## config.mk

```make
export PLATFORM = asap7
export DESIGN_NAME = cache_fill_ctrl
export DESIGN_NICKNAME = d
export VERILOG_FILES = /design/src/rtl/cache_fill_pkg.sv /design/src/rtl/fill_word_ctr.sv /design/src/rtl/cache_fill_ctrl.sv
export SDC_FILE = /design/constraint.sdc
export NUM_CORES = 1
export LEC_CHECK = 0
export ABC_AREA = 1
export BUFFER_PORTS_ARGS = -buffer_cell BUFx2_ASAP7_75t_R
export CORE_MARGIN = 2.5
export CORE_UTILIZATION = 49
export CORNER = TC
export DETAILED_ROUTE_END_ITERATION = 7
export PLACE_DENSITY_LB_ADDON = 0.2
export SLEW_MARGIN = 0
export SYNTH_ARGS = -nofsm -noshare
export SYNTH_HDL_FRONTEND = slang
export SYNTH_SLANG_ARGS = --single-unit
```

## constraint.sdc

```tcl
# times in ps, capacitances in fF
create_clock -name clk -period 450 [get_ports clk]
set_input_delay 22.5 -clock clk [delete_from_list [all_inputs] [get_ports clk]]
set_output_delay 22.5 -clock clk [all_outputs]
set_load 1 [all_outputs]
```

## src/rtl/cache_fill_pkg.sv

```systemverilog
// ============================================================================
// Module   : cache_fill_pkg
// Desc     : Shared state encoding and width helpers for the cache fill path.
// Revision : 1.0 - initial release
// ============================================================================
`default_nettype none

package cache_fill_pkg;

   localparam int c_DWIDTH_DEF      = 16;
   localparam int c_AWIDTH_DEF      = 16;
   localparam int c_BLOCK_WORDS_DEF = 8;

   typedef enum logic [1:0] {
      IDLE  = 2'd0,
      FILL  = 2'd1,
      DRAIN = 2'd2
   } fill_state_t;

   // Word index width within a block.
   function automatic int widx_f(input int block_words);
      return $clog2(block_words);
   endfunction

   // Byte offset width within a block (word index plus the byte bit).
   function automatic int off_bits_f(input int block_words);
      return $clog2(block_words) + 1;
   endfunction

endpackage

`default_nettype wire

```

## src/rtl/fill_word_ctr.sv

```systemverilog
// ============================================================================
// Module   : fill_word_ctr
// Desc     : Loadable mod-BLOCK_WORDS word index counter with last-step flag.
// Revision : 1.0 - initial release
// ============================================================================
`default_nettype none

module fill_word_ctr
   import cache_fill_pkg::*;
#(
   parameter int   BLOCK_WORDS = c_BLOCK_WORDS_DEF,
   localparam int  c_WIDX      = widx_f(BLOCK_WORDS)
) (
   input  logic              clk,
   input  logic              rst_n,
   input  logic              i_load,
   input  logic [c_WIDX-1:0] i_load_idx,
   input  logic              i_inc,
   output logic [c_WIDX-1:0] o_idx,
   output logic              o_last
);

   logic [c_WIDX-1:0] r_idx;
   logic [c_WIDX-1:0] r_cnt;

   // The index may start mid-block, so the step count is tracked separately.
   always_ff @(posedge clk or negedge rst_n) begin
      if (!rst_n) begin
         r_idx <= '0;
         r_cnt <= '0;
      end else if (i_load) begin
         r_idx <= i_load_idx;
         r_cnt <= '0;
      end else if (i_inc) begin
         r_idx <= r_idx + 1'b1;
         r_cnt <= r_cnt + 1'b1;
      end
   end

   assign o_idx  = r_idx;
   assign o_last = (r_cnt == c_WIDX'(BLOCK_WORDS - 1));

endmodule

`default_nettype wire

```

## src/rtl/cache_fill_ctrl.sv

```systemverilog
// ============================================================================
// Module   : cache_fill_ctrl
// Desc     : Cache block fill initiator with write-through store forwarding.
// Config   : FILL_CRITICAL_WORD_FIRST_EN - start the fill at the missing word.
// Revision : 1.0 - initial release
// ============================================================================
`default_nettype none

module cache_fill_ctrl
   import cache_fill_pkg::*;
#(
   parameter int  DWIDTH      = c_DWIDTH_DEF,
   parameter int  AWIDTH      = c_AWIDTH_DEF,
   parameter int  BLOCK_WORDS = c_BLOCK_WORDS_DEF,
   localparam int c_WIDX      = widx_f(BLOCK_WORDS)
) (
   input  logic              clk,
   input  logic              rst_n,
   input  logic              fill_req,
   input  logic [AWIDTH-1:0] fill_addr,
   output logic              fill_ready,
   input  logic              wr_req,
   input  logic [AWIDTH-1:0] wr_addr,
   input  logic [DWIDTH-1:0] wr_data,
   output logic              wr_ready,
   output logic              cwr_en,
   output logic [c_WIDX-1:0] cwr_word,
   output logic [DWIDTH-1:0] cwr_data,
   output logic              fill_done,
   output logic [AWIDTH-1:0] mem_addr,
   output logic [DWIDTH-1:0] mem_wdata,
   output logic              mem_enable,
   output logic              mem_wr,
   input  logic [DWIDTH-1:0] mem_rdata,
   input  logic              mem_valid
);

   localparam int                c_OFFW      = off_bits_f(BLOCK_WORDS);
   localparam logic [AWIDTH-1:0] c_OFF_MASK  = AWIDTH'((1 << c_OFFW) - 1);
   localparam logic [AWIDTH-1:0] c_BIT0_MASK = AWIDTH'(1);

   fill_state_t       r_state;
   fill_state_t       w_state_nxt;
   logic [AWIDTH-1:0] r_base;
   logic              r_fill_done;
   logic              w_idle;
   logic              w_accept;
   logic              w_store;
   logic              w_issue;
   logic              w_recv;
   logic              w_issue_last;
   logic              w_recv_last;
   logic [c_WIDX-1:0] w_start_idx;
   logic [c_WIDX-1:0] w_issue_idx;
   logic [c_WIDX-1:0] w_recv_idx;

`ifdef FILL_CRITICAL_WORD_FIRST_EN
   assign w_start_idx = fill_addr[c_WIDX:1];
`else
   assign w_start_idx = '0;
`endif

   // Stores win a simultaneous request; the fill is taken on a later idle cycle.
   assign w_idle   = (r_state == IDLE);
   assign w_store  = w_idle & wr_req;
   assign w_accept = w_idle & fill_req & ~wr_req;
   assign w_recv   = mem_valid & ~w_idle;
   assign w_issue  = (r_state == FILL);

   always_ff @(posedge clk or negedge rst_n) begin
      if (!rst_n) begin
         r_state     <= IDLE;
         r_base      <= '0;
         r_fill_done <= 1'b0;
      end else begin
         r_state     <= w_state_nxt;
         r_fill_done <= w_recv & w_recv_last;
         if (w_accept) begin
            r_base <= fill_addr;
         end
      end
   end

   always_comb begin
      w_state_nxt = r_state;
      case (r_state)
         IDLE: begin
            if (w_accept) begin
               w_state_nxt = FILL;
            end
         end
         FILL: begin
            if (w_issue_last) begin
               w_state_nxt = (w_recv & w_recv_last) ? IDLE : DRAIN;
            end
         end
         DRAIN: begin
            if (w_recv & w_recv_last) begin
               w_state_nxt = IDLE;
            end
         end
         default: w_state_nxt = IDLE;
      endcase
   end

   // Ready strobes are forced low while reset is held.
   always_comb begin
      fill_ready = w_idle & rst_n & ~wr_req;
      wr_ready   = w_idle & rst_n;
      mem_enable = 1'b0;
      mem_wr     = 1'b0;
      mem_addr   = '0;
      mem_wdata  = '0;
      if (w_store & rst_n) begin
         mem_enable = 1'b1;
         mem_wr     = 1'b1;
         mem_addr   = wr_addr & ~c_BIT0_MASK;
         mem_wdata  = wr_data;
      end else if (w_issue) begin
         mem_enable = 1'b1;
         mem_addr   = (r_base & ~c_OFF_MASK) | AWIDTH'({w_issue_idx, 1'b0});
      end
   end

   assign cwr_en    = w_recv;
   assign cwr_word  = w_recv_idx;
   assign cwr_data  = w_recv ? mem_rdata : '0;
   assign fill_done = r_fill_done;

   fill_word_ctr #(
      .BLOCK_WORDS (BLOCK_WORDS)
   ) u_issue_ctr (
      .clk        (clk),
      .rst_n      (rst_n),
      .i_load     (w_accept),
      .i_load_idx (w_start_idx),
      .i_inc      (w_issue),
      .o_idx      (w_issue_idx),
      .o_last     (w_issue_last)
   );

   fill_word_ctr #(
      .BLOCK_WORDS (BLOCK_WORDS)
   ) u_recv_ctr (
      .clk        (clk),
      .rst_n      (rst_n),
      .i_load     (w_accept),
      .i_load_idx (w_start_idx),
      .i_inc      (w_recv),
      .o_idx      (w_recv_idx),
      .o_last     (w_recv_last)
   );

endmodule

`default_nettype wire

```

==> reports/metrics.cfg <==
[status]
outcome=complete, no violations

[synthesis]
seq_area_frac_synth_pct=37.2
synthFlopType=DFFASRHQNx1
async_flop_share_pct=100
synth_largest_area_cell=DFFASRHQNx1
syn_inst=214
synth_top_cell_area_share_pct=37.2
synthTopCellsByCount=NOR2x1 (41), AND3x1 (33), DFFASRHQNx1 (27), AO21x1 (26), INVx1 (19)
ys_types=25
yosysWarnings=1
ys_ff_latch=27
synth_most_common_cell=NOR2x1
syn_area_per_cell_um2=0.128
synth_area_um2=27.5
synth_area_leaders=DFFASRHQNx1 (37%), NOR2x1 (13%), AND3x1 (10%), AO21x1 (8.3%), OAI21x1 (5.9%)

[clocking]
clkLatencyLatePin_ps=53
cts_tree=built
cts_root_buf=BUFx2
cts.sinks=27
cts.path.max_buffers=2
cts_buffers=3
path_clk_slew_ps=49
cts_resized=0
h-tree-depth=1

[global_routing]
overflow=0
grt_usage_pct=6.10
grt_pass1_vias=2254
grt_max_degree=29
grt_pass1_wl_um=1210

[place]
dp_hpwl_um=676
portBuffers=119
place.gp.congestion=0.513
place_inst=399

[floorplan]
start_util_pct=50.6
rows=27
ioPinCount=126
coreArea_um2=54.3
die_h_um=12.5
die-area_um2=156
die_w_um=12.5

[power]
clkPwrFrac_pct=7.0
p_switching_w=0.000191
p_seq_share_pct=34.6
swShare_pct=44.0
combinationalPowerShare_pct=58.4
powerDensity_nw_per_um2=11000
p_leak_nw=29.4
ir_drop_uv=2730
cellInternalPower_w=0.000243

[sta]
fin_tns_setup_ps=0
hold_viol=0
finalCritPeriodShare_pct=86.0
grt_setup_unrepaired=no
tightest_slew_ps=135
skew_ps=6.41
post-route-min-period_ps=387
timing.final.max_slew_violations=0
fmax_ghz=2.58
slew_headroom_pct=57.7
setup_viol_count_final=0

[worst_setup_path]
r2r_start=r_state[1]
end_kind=output port
arrival_ps=365
criticalPathCategory=reg -> out
start_kind=register
crit_fanout=20
critPathLaunch=r_state[1]
required_ps=428

[layout]
final_cell_count_no_fill=431
num_antenna_cells=0
area_delta_synth_final_pct=44.0
drive_gt1_share_pct=45.9
fin_nets=447
fillers=300

[routing]
wire_per_inst_um=1.93
remaining_drc_errors=0
ant_nets=0
detail_route.first_pass.iterations=3
viasPerCell=5.65
drt_iter0_drc=58
wl_um=831
via_count=2436

[job]
cap_violations=0

[min_path]
hp-class=in -> reg
worstHoldStart=fill_req

[placed cells by master, fill, tap and decap left out]
cell,n
AOI211x1,1
XOR2x2,2
INVx1,19
AOI21x1,2
AND2x2,5
NAND2x2,3
AND3x1,33
BUFx2,150
AO21x1,26
NAND2x1,9
TIEHIx1,27
NOR2x1,41
TIELOx1,1
DFFASRHQNx1,27
OAI21x1,14
NOR2x2,3
INVx3,1
NAND3x1,3
AO21x2,7
OR3x1,1
AND2x4,1
INVx4,1
[power by group through the flow]
stage,Combinational (W),Sequential [W],Clock [W]
after detailed placement,0.000251,0.000153,0
after CTS,0.000256,0.000150,0.0000308
after floorplan,0.000209,0.000145,0
after global routing,0.000269,0.000153,0.0000334
final,0.000254,0.000150,0.0000304
after global placement,0.000249,0.000152,0
[per-stage QoR]
step                hold WS [ps]  total power, W  utilization, %  setup WS [ps]  instance area [µm²]
detailed placement          47.5        0.000404            68.6            129                 37.3
floorplan                   1.34        0.000353               -            224                 28.6
global placement            47.1        0.000401            68.6            130                 37.3
global route                8.65        0.000455            72.9           40.3                 39.6
finish                      8.76        0.000434            72.9           62.9                 39.6
CTS                       0.0754        0.000437            72.6           61.6                 39.5
[metal layers]
metal	routed length (µm)	global-route usage, %	vias up
M7	0	0	-
M6	0	0	0
M5	69	2.69	0
M4	161	4.17	44
M3	294	9.91	182
M2	305	13.5	1219
M1	-	-	991
[repair_timing]
action	4_1_cts	5_1_grt
setup buffers	0	0
endpoints found under the hold margin	39	2
hold buffers	26	2
endpoints found under the setup margin	0	0
[layout make-up]
| cell class | instances | area (µm²) | share of cell area (%) |
|---|---|---|---|
| multi-input cells | 151 | 14.6 | 37.0 |
| repair buffers | 147 | 10.7 | 27.1 |
| flip-flops and latches | 27 | 10.2 | 25.8 |
| well taps | 54 | 1.57 | 3.98 |
| tie cells | 28 | 1.22 | 3.09 |
| inverters | 20 | 0.904 | 2.28 |
| clock buffers | 3 | 0.219 | 0.552 |
| clock inverters | 1 | 0.0875 | 0.221 |
[path summary, 6_finish.rpt]
check / end / slack [ps] / depth (start not counted)
worst max-delay path: mem_addr[1] / 63 / 6
worst min-delay path: u_issue_ctr.o_idx[1] / 9 / 5
worst max register to register: u_recv_ctr.r_cnt[0] / 135 / 4
worst min register to register: u_issue_ctr.r_cnt[2] / 60 / 1
max in group asynchronous: r_base[9] / 360 / 5
min in group asynchronous: u_recv_ctr.r_cnt[0] / 13 / 4
[cells by family after synthesis]
logic type | Yosys count | synth area share, %
XOR/XNOR | 2 | 1.17
AND/OR/NAND/NOR | 99 | 33.8
flip-flops | 27 | 37.2
AO/OA/AOI/OAI | 50 | 18.3
other | 2 | 0.318
buffers and inverters | 34 | 9.23
[critical path, stage by stage, from the launching register on]
cell and delay [ps]:
DFFASRHQNx1 97, NAND2x2 63, NOR2x2 55, AND2x4 43
INVx1 15, OAI21x1 10, BUFx2 23
[sequential cells by signal (all words and copies together), names as in the netlist]
signal             count
u_recv_ctr.r_cnt       3
r_state                2
u_recv_ctr.o_idx       3
u_issue_ctr.r_cnt      3
u_issue_ctr.o_idx      3
r_base                12
fill_done              1
Power figures use the tool's default switching activity.
